## src/rtl/rf_mp_pkg.sv

```systemverilog
// Shared definitions for the multi-port register file.
//   rf_state_e  : control FSM encoding (INIT sweep, RUN)
//   INIT_ZERO / INIT_INDEX : INIT_MODE codes (all zero, entry i holds i)
//   byte_merge  : one byte lane of the byte-enable write merge
package rf_mp_pkg;

  typedef enum logic {
    ST_INIT = 1'b0,
    ST_RUN  = 1'b1
  } rf_state_e;

  localparam int INIT_ZERO  = 0;
  localparam int INIT_INDEX = 1;

  function automatic logic [7:0] byte_merge(input logic [7:0] old_byte,
                                            input logic [7:0] new_byte,
                                            input logic       en);
    return en ? new_byte : old_byte;
  endfunction

endpackage

```

## src/rtl/rf_init_seq.sv

```systemverilog
// Initialisation sequencer for rf_mp: sweeps every entry once after reset,
// then enables normal operation.
//   CLK, RST_N : clock, async active-low reset
//   W          : write request (used only to flag writes made before READY)
//   ready      : registered, high exactly in RUN
//   w_err      : one-cycle pulse after a write requested while not ready
//   init_we    : array write strobe during the sweep
//   init_addr  : entry being initialised this cycle
//
// state   | meaning
// --------+---------------------------------------------------
// ST_INIT | sweeping entries 0..DEPTH-1, one per cycle
// ST_RUN  | sweep complete, file accepts writes
module rf_init_seq
  import rf_mp_pkg::*;
#(
  parameter int ADDR_WIDTH = 5
) (
  input  logic                  CLK,
  input  logic                  RST_N,
  input  logic                  W,
  output logic                  ready,
  output logic                  w_err,
  output logic                  init_we,
  output logic [ADDR_WIDTH-1:0] init_addr
);

  rf_state_e             state_q, state_d;
  logic [ADDR_WIDTH-1:0] cnt_q, cnt_d;

  always_comb begin
    state_d = state_q;
    cnt_d   = cnt_q;
    init_we = 1'b0;
    case (state_q)
      ST_INIT: begin
        init_we = 1'b1;
        cnt_d   = cnt_q + 1'b1;
        if (cnt_q == '1) state_d = ST_RUN;
      end
      ST_RUN: ;
      default: state_d = ST_INIT;
    endcase
  end

  assign init_addr = cnt_q;

  always_ff @(posedge CLK or negedge RST_N) begin
    if (!RST_N) begin
      state_q <= ST_INIT;
      cnt_q   <= '0;
      ready   <= 1'b0;
      w_err   <= 1'b0;
    end else begin
      state_q <= state_d;
      cnt_q   <= cnt_d;
      // Registered from next state so READY tracks RUN with no lag.
      ready   <= (state_d == ST_RUN);
      w_err   <= W && !ready;
    end
  end

endmodule

```

## src/rtl/rf_mp.sv

```systemverilog
// Multi-port register file with byte-enable writes, optional hardwired
// zero entry, optional write-to-read forwarding and a power-up init sweep.
//   CLK, RST_N : clock, async active-low reset (array itself is not reset)
//   W, W_Reg, W_data, W_BE : write request, address, data, byte enables
//   R_Reg      : NUM_READ packed read addresses, port p at bits p*ADDR_WIDTH
//   R_data     : NUM_READ packed read words, same packing
//   READY      : initialisation finished, writes accepted
//   W_ERR      : pulse one cycle after a write was dropped for !READY
module rf_mp
  import rf_mp_pkg::*;
#(
  parameter int DATA_WIDTH = 32,
  parameter int ADDR_WIDTH = 5,
  parameter int NUM_READ   = 2,
  parameter int ZERO_REG   = 1,
  parameter int INIT_MODE  = 0,
  parameter int BYPASS     = 1
) (
  input  logic                           CLK,
  input  logic                           RST_N,
  input  logic                           W,
  input  logic [ADDR_WIDTH-1:0]          W_Reg,
  input  logic [DATA_WIDTH-1:0]          W_data,
  input  logic [DATA_WIDTH/8-1:0]        W_BE,
  input  logic [NUM_READ*ADDR_WIDTH-1:0] R_Reg,
  output logic [NUM_READ*DATA_WIDTH-1:0] R_data,
  output logic                           READY,
  output logic                           W_ERR
);

  localparam int DEPTH = 2 ** ADDR_WIDTH;
  localparam int NB    = DATA_WIDTH / 8;

  logic [DATA_WIDTH-1:0] mem [DEPTH];

  logic                  init_we;
  logic [ADDR_WIDTH-1:0] init_addr;
  logic [DATA_WIDTH-1:0] init_word;
  logic [DATA_WIDTH-1:0] wr_old;
  logic [DATA_WIDTH-1:0] wr_merged;
  logic                  wr_en;

  rf_init_seq #(
    .ADDR_WIDTH(ADDR_WIDTH)
  ) u_init_seq (
    .CLK      (CLK),
    .RST_N    (RST_N),
    .W        (W),
    .ready    (READY),
    .w_err    (W_ERR),
    .init_we  (init_we),
    .init_addr(init_addr)
  );

  assign init_word = (INIT_MODE == INIT_INDEX) ? DATA_WIDTH'(init_addr) : '0;

  // Merged word feeds both the array write and the forwarding path, so a
  // bypassed read matches exactly what lands in the array.
  assign wr_old = mem[W_Reg];
  for (genvar k = 0; k < NB; k++) begin : g_merge
    assign wr_merged[8*k +: 8] = byte_merge(wr_old[8*k +: 8], W_data[8*k +: 8], W_BE[k]);
  end

  // READY drops asynchronously with reset, so a write in flight is discarded.
  assign wr_en = READY && W && !(ZERO_REG != 0 && W_Reg == '0);

  always_ff @(posedge CLK) begin
    if (init_we) begin
      mem[init_addr] <= init_word;
    end else if (wr_en) begin
      mem[W_Reg] <= wr_merged;
    end
  end

  for (genvar p = 0; p < NUM_READ; p++) begin : g_rd
    logic [ADDR_WIDTH-1:0] raddr;
    logic [DATA_WIDTH-1:0] rd;

    assign raddr = R_Reg[p*ADDR_WIDTH +: ADDR_WIDTH];

    always_comb begin
      rd = '0;
      if (READY) begin
        if (ZERO_REG != 0 && raddr == '0) begin
          rd = '0;
        end else if (BYPASS != 0 && W && raddr == W_Reg) begin
          rd = wr_merged;
        end else begin
          rd = mem[raddr];
        end
      end
    end

    assign R_data[p*DATA_WIDTH +: DATA_WIDTH] = rd;
  end

endmodule

```

## config.mk

```make
export PLATFORM = asap7
export DESIGN_NAME = rf_mp
export DESIGN_NICKNAME = d
export VERILOG_FILES = /design/src/rtl/rf_mp_pkg.sv /design/src/rtl/rf_init_seq.sv /design/src/rtl/rf_mp.sv
export SDC_FILE = /design/constraint.sdc
export NUM_CORES = 2
export LEC_CHECK = 0
export BUFFER_PORTS_ARGS = -buffer_cell BUFx2_ASAP7_75t_R
export CAP_MARGIN = 20
export CELL_PAD_IN_SITES_DETAIL_PLACEMENT = 0
export CELL_PAD_IN_SITES_GLOBAL_PLACEMENT = 1
export CORE_ASPECT_RATIO = 0.8
export CORE_MARGIN = 1
export CORE_UTILIZATION = 50
export CORNER = TC
export DETAILED_ROUTE_END_ITERATION = 16
export GPL_TIMING_DRIVEN = 0
export PLACE_DENSITY_LB_ADDON = 0.3
export SYNTH_ARGS = -nofsm -noshare
export SYNTH_HDL_FRONTEND = slang
export SYNTH_HIERARCHICAL = 1
export SYNTH_MINIMUM_KEEP_SIZE = 0
export SYNTH_SLANG_ARGS = --single-unit
```

## constraint.sdc

```tcl
# times in ps, capacitances in fF
create_clock -name CLK -period 520 [get_ports CLK]
set_clock_uncertainty 5 [all_clocks]
set_input_delay 26 -clock CLK [delete_from_list [all_inputs] [get_ports CLK]]
set_output_delay 26 -clock CLK [all_outputs]
set_load 1 [all_outputs]
```

## asap7_excerpts/config.mk

```make
# Excerpt of asap7/config.mk
# A value set with ?= is a default, which the design's own settings replace.
export DONT_USE_CELLS          = *x1p*_ASAP7* *xp*_ASAP7*
export DONT_USE_CELLS          += SDF* ICG*
export IO_PLACER_H             ?= M4
export IO_PLACER_V             ?= M5
export PLACE_DENSITY ?= 0.60
export MIN_ROUTING_LAYER       ?= M2
export MIN_CLK_ROUTING_LAYER   ?= M4
export MAX_ROUTING_LAYER       ?= M7
```

## asap7_excerpts/tech.lef

```lef
# Excerpt of asap7/lef/asap7_tech_1x_201209.lef
LAYER M1
  TYPE ROUTING ;
  DIRECTION VERTICAL ;
  PITCH 0.036 ;
  WIDTH 0.018 ;
END M1
LAYER M2
  TYPE ROUTING ;
  DIRECTION HORIZONTAL ;
  WIDTH 0.018 ;
  PITCH 0.045 0.036 ;
END M2
LAYER M3
  TYPE ROUTING ;
  DIRECTION VERTICAL ;
  PITCH 0.036 ;
  WIDTH 0.018 ;
END M3
LAYER M4
  TYPE ROUTING ;
  DIRECTION HORIZONTAL ;
  PITCH 0.048 ;
  WIDTH 0.024 ;
END M4
LAYER M5
  TYPE ROUTING ;
  DIRECTION VERTICAL ;
  PITCH 0.048 ;
  WIDTH 0.024 ;
END M5
LAYER M6
  TYPE ROUTING ;
  DIRECTION HORIZONTAL ;
  PITCH 0.064 ;
  WIDTH 0.032 ;
END M6
LAYER M7
  TYPE ROUTING ;
  DIRECTION VERTICAL ;
  PITCH 0.064 ;
  WIDTH 0.032 ;
  TYPE ROUTING ;
  DIRECTION VERTICAL ;
END M7
# Excerpt of asap7/lef/asap7sc7p5t_28_R_1x_220121a.lef
SITE asap7sc7p5t
  CLASS CORE ;
  SIZE 0.054 BY 0.270 ;
END asap7sc7p5t
```

## asap7_excerpts/setRC.tcl

```tcl
# Excerpt of asap7/setRC.tcl
# Resistance in kohm and capacitance in fF, per um of wire. Final timing uses extracted values instead.
set_layer_rc -layer M2 -resistance 4.62311E-02 -capacitance 1.84542E-01
set_layer_rc -layer M3 -resistance 3.63251E-02 -capacitance 1.53955E-01
set_layer_rc -layer M4 -resistance 2.03083E-02 -capacitance 1.89434E-01
set_layer_rc -layer M5 -resistance 1.93005E-02 -capacitance 1.71593E-01
set_layer_rc -layer M6 -resistance 1.18619E-02 -capacitance 1.76146E-01
set_layer_rc -layer M7 -resistance 1.25311E-02 -capacitance 1.47030E-01
set_wire_rc -signal -resistance 3.23151E-02 -capacitance 1.73323E-01
set_wire_rc -clock -resistance 5.13971E-02 -capacitance 1.44549E-01
```

## asap7_excerpts/cells.lib

```liberty
/* An excerpt, not the whole library; the values are those that the flow read. It holds, for a
   selection of cell families, the type with the most instances after synthesis. Some cells of the
   worst setup path after synthesis are included. Some of that path's arcs have their delay table,
   with only the index points near the path's slews and loads. Further tables are examples, with
   their first few index points only. All files have the units and conditions of the first.
   Everything else is left out. */
/* asap7/lib/NLDM/asap7sc7p5t_AO_RVT_TT_nldm_211120.lib.gz */
library (asap7sc7p5t_AO_RVT_TT_nldm_211120) {
  delay_model : table_lookup;
  capacitive_load_unit (1,ff);
  leakage_power_unit : "1pW";
  time_unit : "1ps";
  voltage_unit : "1V";
  nom_temperature : 25;
  nom_voltage : 0.7;
  operating_conditions (PVT_0P7V_25C) {
    process : 1;
    temperature : 25;
    voltage : 0.7;
  }
  lu_table_template (delay_template_7x7_x1) {
    variable_1 : input_net_transition;
    variable_2 : total_output_net_capacitance;
  }
  cell (AO21x1_ASAP7_75t_R) {
    area : 0.08748;
    leakage_power () {
      value : 121.333;
    }
    pin (Y) {
      direction : output;
      function : "(A1 * A2) + (B)";
      timing () {
        related_pin : "A1";
        timing_sense : positive_unate;
        timing_type : combinational;
        cell_rise (delay_template_7x7_x1) {
          index_1 ("20, 40");
          index_2 ("0.72, 1.44");
          values ( \
            "20.0007, 23.3056", \
            "23.2077, 26.5691" \
          );
        }
      }
    }
    pin (A1) {
      direction : input;
      capacitance : 0.556025;
    }
    pin (A2) {
      direction : input;
      capacitance : 0.57002;
    }
    pin (B) {
      direction : input;
      capacitance : 0.570737;
    }
  }
}
/* asap7/lib/NLDM/asap7sc7p5t_INVBUF_RVT_TT_nldm_220122.lib.gz */
library (asap7sc7p5t_INVBUF_RVT_TT_nldm_211120) {
  lu_table_template (delay_template_7x7_x1) {
    variable_1 : input_net_transition;
    variable_2 : total_output_net_capacitance;
  }
  cell (BUFx2_ASAP7_75t_R) {
    area : 0.0729;
    leakage_power () {
      value : 136.426;
    }
    pin (Y) {
      direction : output;
      function : "A";
    }
    pin (A) {
      direction : input;
      capacitance : 0.534279;
    }
  }
  cell (BUFx3_ASAP7_75t_R) {
    area : 0.08748;
    pin (Y) {
      direction : output;
      function : "A";
      timing () {
        related_pin : "A";
        timing_sense : positive_unate;
        timing_type : combinational;
        cell_rise (delay_template_7x7_x1) {
          index_1 ("10, 20, 40");
          index_2 ("2.88, 5.76, 11.52");
          values ( \
            "19.5031, 23.7218, 31.6066", \
            "22.7706, 26.961, 34.7612", \
            "28.069, 32.3295, 40.228" \
          );
        }
      }
    }
    pin (A) {
      direction : input;
      capacitance : 0.62959;
    }
  }
}
/* asap7/lib/NLDM/asap7sc7p5t_OA_RVT_TT_nldm_211120.lib.gz */
library (asap7sc7p5t_OA_RVT_TT_nldm_211120) {
  cell (OA21x2_ASAP7_75t_R) {
    area : 0.10206;
    leakage_power () {
      value : 177.822;
    }
    pin (Y) {
      direction : output;
      function : "(A1 * B) + (A2 * B)";
    }
    pin (A1) {
      direction : input;
      capacitance : 0.554684;
    }
    pin (A2) {
      direction : input;
      capacitance : 0.584891;
    }
    pin (B) {
      direction : input;
      capacitance : 0.572654;
    }
  }
}
/* asap7/lib/NLDM/asap7sc7p5t_SEQ_RVT_TT_nldm_220123.lib */
library (asap7sc7p5t_SEQ_RVT_TT_nldm_220123) {
  lu_table_template (delay_template_7x7) {
    variable_1 : input_net_transition;
    variable_2 : total_output_net_capacitance;
  }
  power_lut_template (passive_power_template_7x1) {
    variable_1 : input_transition_time;
  }
  cell (DFFASRHQNx1_ASAP7_75t_R) {
    area : 0.37908;
    pin (QN) {
      direction : output;
      function : "IQN";
      timing () {
        related_pin : "CLK";
        timing_sense : non_unate;
        timing_type : rising_edge;
        cell_fall (delay_template_7x7) {
          index_1 ("5, 10");
          index_2 ("2.88, 5.76, 11.52, 23.04");
          values ( \
            "67.2161, 80.6453, 102.26, 141.037", \
            "68.9454, 82.3745, 103.994, 142.767" \
          );
        }
      }
    }
    pin (CLK) {
      direction : input;
      capacitance : 0.462899;
    }
    pin (D) {
      direction : input;
      capacitance : 0.561679;
    }
    pin (RESETN) {
      direction : input;
      capacitance : 0.73979;
    }
    pin (SETN) {
      direction : input;
      capacitance : 1.07945;
    }
    ff (IQN,IQNN) {
      clear : "!SETN";
      clocked_on : "CLK";
      next_state : "!D";
      preset : "!RESETN";
    }
  }
  cell (DFFHQNx1_ASAP7_75t_R) {
    area : 0.2916;
    leakage_power () {
      value : 229.737;
    }
    pin (QN) {
      direction : output;
      function : "IQN";
    }
    pin (CLK) {
      direction : input;
      capacitance : 0.474736;
      internal_power () {
        when : "(!D * !QN)";
        fall_power (passive_power_template_7x1) {
          index_1 ("5, 10");
          values ( \
            "0.573837, 0.570405" \
          );
        }
      }
    }
    pin (D) {
      direction : input;
      capacitance : 0.558822;
    }
    ff (IQN,IQNN) {
      clocked_on : "CLK";
      next_state : "!D";
    }
  }
}
/* asap7/lib/NLDM/asap7sc7p5t_SIMPLE_RVT_TT_nldm_211120.lib.gz */
library (asap7sc7p5t_SIMPLE_RVT_TT_nldm_211120) {
  lu_table_template (delay_template_7x7_x1) {
    variable_1 : input_net_transition;
    variable_2 : total_output_net_capacitance;
  }
  cell (AND2x2_ASAP7_75t_R) {
    area : 0.08748;
    pin (Y) {
      direction : output;
      function : "(A * B)";
      timing () {
        related_pin : "B";
        timing_sense : positive_unate;
        timing_type : combinational;
        cell_rise (delay_template_7x7_x1) {
          index_1 ("20, 40");
          index_2 ("1.44, 2.88, 5.76");
          values ( \
            "24.0901, 27.6689, 33.958", \
            "29.1856, 32.8519, 39.2134" \
          );
        }
      }
    }
    pin (A) {
      direction : input;
      capacitance : 0.483326;
    }
    pin (B) {
      direction : input;
      capacitance : 0.526322;
    }
  }
  cell (NAND2x1_ASAP7_75t_R) {
    area : 0.08748;
    leakage_power () {
      value : 91.2355;
    }
    pin (Y) {
      direction : output;
      function : "(!A) + (!B)";
    }
    pin (A) {
      direction : input;
      capacitance : 0.990183;
    }
    pin (B) {
      direction : input;
      capacitance : 0.990331;
    }
  }
}
```

Cells and area after synthesis, for the excerpt's cell types --
Cells by type:
- NAND2x1 | count 1493, area 130.608 um2
- AO21x1 | count 1161, area 101.564 um2
- OA21x2 | count 1102, area 112.470 um2
- DFFHQNx1 | count 1024, area 298.598 um2
- BUFx2 | count 851, area 62.038 um2
- AND2x2 | count 580, area 50.738 um2
- BUFx3 | count 77, area 6.736 um2
- DFFASRHQNx1 | count 7, area 2.654 um2
- types not in the excerpt (37) | count 2842, area 277.603 um2
- total | count 9137, area 1043.009 um2

Slew, load and delay along the worst setup path after synthesis --
Ideal clock, no wire load.
Start of the path: path kind register to register, launch clock arrival 0.0 ps
Arcs:
- DFFASRHQNx1 | pins CLK->QN, edges rise->fall, input slew 0.0 ps, fanout 12, load 8.85 fF, arc delay 90.5 ps
- INVx4 | pins A->Y, edges fall->rise, input slew 75.4 ps, fanout 9, load 6.16 fF, arc delay 27.2 ps
- AND2x2 | pins B->Y, edges rise->rise, input slew 31.8 ps, fanout 5, load 4.51 fF, arc delay 34.3 ps
- AND2x2 | pins B->Y, edges rise->rise, input slew 25.2 ps, fanout 8, load 5.59 fF, arc delay 34.9 ps
- AO32x1 | pins A3->Y, edges rise->rise, input slew 30.1 ps, fanout 1, load 0.53 fF, arc delay 26.3 ps
- BUFx2 | pins A->Y, edges rise->rise, input slew 15.1 ps, fanout 6, load 4.16 fF, arc delay 26.6 ps
- AND2x2 | pins B->Y, edges rise->rise, input slew 22.2 ps, fanout 2, load 1.62 fF, arc delay 25.1 ps
- BUFx3 | pins A->Y, edges rise->rise, input slew 13.3 ps, fanout 10, load 10.63 fF, arc delay 31.4 ps
- BUFx3 | pins A->Y, edges rise->rise, input slew 35.0 ps, fanout 10, load 5.34 fF, arc delay 30.4 ps
- BUFx2 | pins A->Y, edges rise->rise, input slew 20.4 ps, fanout 10, load 5.56 fF, arc delay 31.2 ps
- AO21x1 | pins A1->Y, edges rise->rise, input slew 28.1 ps, fanout 1, load 0.57 fF, arc delay 20.6 ps
- OA21x2 | pins B->Y, edges rise->rise, input slew 10.3 ps, fanout 1, load 0.56 fF, arc delay 20.8 ps
At the end point: data arrival time 399.4 ps, required time 496.8 ps, setup slack 97.4 ps

==> summary.txt <==
# nets final = 9,424
CTS Buffer Depth = 3
GR Util M2 = 58.04%
core area = 2080 um2
Sink Count = 1,031
Final Hold Fails = 0
Max Cap Violations = 0
remaining global-route overflow = 0
Final ANT Viol Nets = 0
f_max = 1786 MHz
Total Wirelength = 67,420 um
min cycle time layout = 560.0 ps
placed cells = 9,709
sequential area share after synthesis = 28.88%
Mean Syn Cell Area = 0.1142 um2
routed len/inst = 6.830 um
top_reg_cell synth = DFFHQNx1
commonest non-fill, non-tap cells in the layout = 1,492 x NAND2x1, 1,161 x AO21x1, 1,102 x OA21x2
GPL Wtd Cong = 0.9017
result of the run = complete, but fails checks
synth unique cells = 45
global-route wire length before repair = 81,700 um
post-synthesis cell count = 9,137
flops & latches, synth = 1,031
Top Ports = 120
ys async rst share = 0.6790%
Final HPWL DP = 50,880 um
Die W = 53.06 um
post-synthesis cell area = 1043 um2
startpoint type of the worst setup path = input pin
starting density of the core = 50.13%
number of global-route vias before repair = 86,960
crit path DAT = 529 ps
share of the synthesized area in the top cell type = 28.63%
DR iter-0 viols = 4,787
I/O Buffers = 111
CTS tree = built
final routed DRC violation total = 0
M4 Usage GRT = 35.09%
largest cells by area after synthesis = DFFHQNx1 29%, NAND2x1 13%, OA21x2 11%
setup_tns = -1633 ps
final cell count without fillers = 9,872
H-tree depth = 2
Slew headroom = 39.76%
fraction of layout cells with a size suffix above 1 = 42.71%
Tcrit/Tclk final = 107.7%
row cnt = 151
M3 GRT Util = 50.23%
Slew Limit Fails = 0
DR vias = 116,800
commonest non-fill, non-tap cell in the layout = NAND2x1
failing checks = setup timing
Clk pin slew, worst setup/hold paths = 18 ps
largest net degree at the start of global routing = 27
antenna diode count = 0
layer with the highest usage = M2
Root Driver = BUFx16f
Worst EP required = 489 ps
final setup margin = -40.05 ps
Cell Pwr Density = 7068 nW/um2
total global routing track utilization = 33.40%
Crit Path Class = in2out
CTS buffer count = 57
final setup violating endpoints = 126
# fillers = 11,510
drt first pass iters = 6
VDD IR-drop max = 4000 uV
Synthesis Warnings = 33
vias per cell = 11.84
Area Growth Syn to Fin = 5.966%
chip height = 42.85 um
RSZ-0062 raised after global routing = yes
Die ar. = 2274 um2
min-delay worst type = in2reg
worst slew pin tran = 192.8 ps
Worst setup EP type = output pin
post-synth top area cell = DFFHQNx1
Leak = 1.004 uW
worst-skew pair later-pin latency = 122 ps
worst-path maximum fanout = 10
path summary, 6_finish.rpt:
check | depth (start not counted) | slack (ps) | end | from
max | 8 | -40 | R_data[9] | R_Reg[2]
min | 5 | 12 | mem[5][25] | W_data[25]
max reg2reg | 9 | -24 | mem[29][11] | u_init_seq/state_q
min reg2reg | 1 | 55 | mem[0][14] | mem[0][14]
max in group asynchronous | 8 | 470 | u_init_seq/init_addr[1] | RST_N
min in group asynchronous | 8 | 16 | u_init_seq/init_addr[0] | RST_N
sequential cells by signal, summed over array words and instances, names as in the netlist:
signal	flops
mem	1024
u_init_seq/init_addr	5
u_init_seq/state_q	1
u_init_seq/w_err	1
power by group:
part           total [uW]  internal (uW)  switching [uW]  leakage, uW
registers            3010           2720             286        0.231
clock network        2430           1410            1020       0.0552
logic                2380           1050            1320        0.718
timing repair:
item / in CTS / in global routing
endpoints found under the hold margin: 40 / 0
gates resized for setup: 14 / 24
setup endpoints to repair: 254 / 26
cloned: 0 / 0
setup buffers: 3 / 0
pin swaps: 0 / 1
hold buffers: 56 / 0
routing by layer:
metal  wire (um)  share of wire [%]
M7           236               0.35
M6          3251                4.8
M5          7823                 12
M4         17630                 26
M3         23270                 35
M2         15210                 23
cells in the mapped netlist, drive strengths merged (5+ instances only):
master and count:
OAI21 31, NAND3 6, AO22 88, AOI22 71, XOR2 5, AND3 93
AOI221 35, OA211 952, OA21 1102, DFFASRHQN 7, AO21 1165, BUF 937
NAND2 1504, AND4 26, XNOR2 6, OR3 216, AO33 6, OR4 98
OR2 115, NOR2 165, OR5 40, AO32 52, INV 668, AND2 585
AO221 88, AOI211 34, DFFHQN 1024
area by class of cell:
cell class	instances	area (um2)	share of cell area, %
Multi-Input combinational cell	6500	642.7	58.15
Sequential cell	1031	301.3	27.26
Buffer	935	70.38	6.368
Clock buffer	79	31.58	2.857
Inverter	668	29.29	2.650
Tap cell	455	13.27	1.200
Timing Repair Buffer	170	12.44	1.125
Clock inverter	27	4.068	0.3680
Tie cell	7	0.3062	0.02770
kinds of logic (layout without fill, tap and decap cells):
logic type,after synthesis,in the layout,share of synthesized area (%)
other cells,1,7,0.004194
flops,1031,1031,28.88
simple gates,2850,2850,24.41
xor+xnor,11,11,0.1719
compound gates,3639,3639,37.01
buf+inv,1605,1879,9.520
stage by stage:
| stage | hold slack (ps) | setup WS (ps) | util [%] | area [um2] | total power [uW] |
|---|---|---|---|---|---|
| 5_1_grt | 6.940 | -2.170 | 53.12 | 1105 | 7750 |
| 6_report | 12.19 | -40.05 | 53.12 | 1105 | 7811 |
| 4_1_cts | 0.1567 | 0.9582 | 53.11 | 1105 | 7572 |
| 2_1_floorplan | -0.1627 | 97.41 | - | 1043 | 4677 |
| 3_3_place_gp | 19.31 | -53.42 | 51.17 | 1065 | 5265 |
| 3_5_place_dp | 19.70 | -51.80 | 51.17 | 1065 | 5282 |
worst max-delay path, stage by stage:
cell	delay (ps)
BUFx2	32
NOR2x2	59
AND2x2	60
BUFx2	60
AOI21x1	75
BUFx2	64
OA211x2	65
BUFx2	27
No activity file was read; power rests on OpenSTA's default activity.
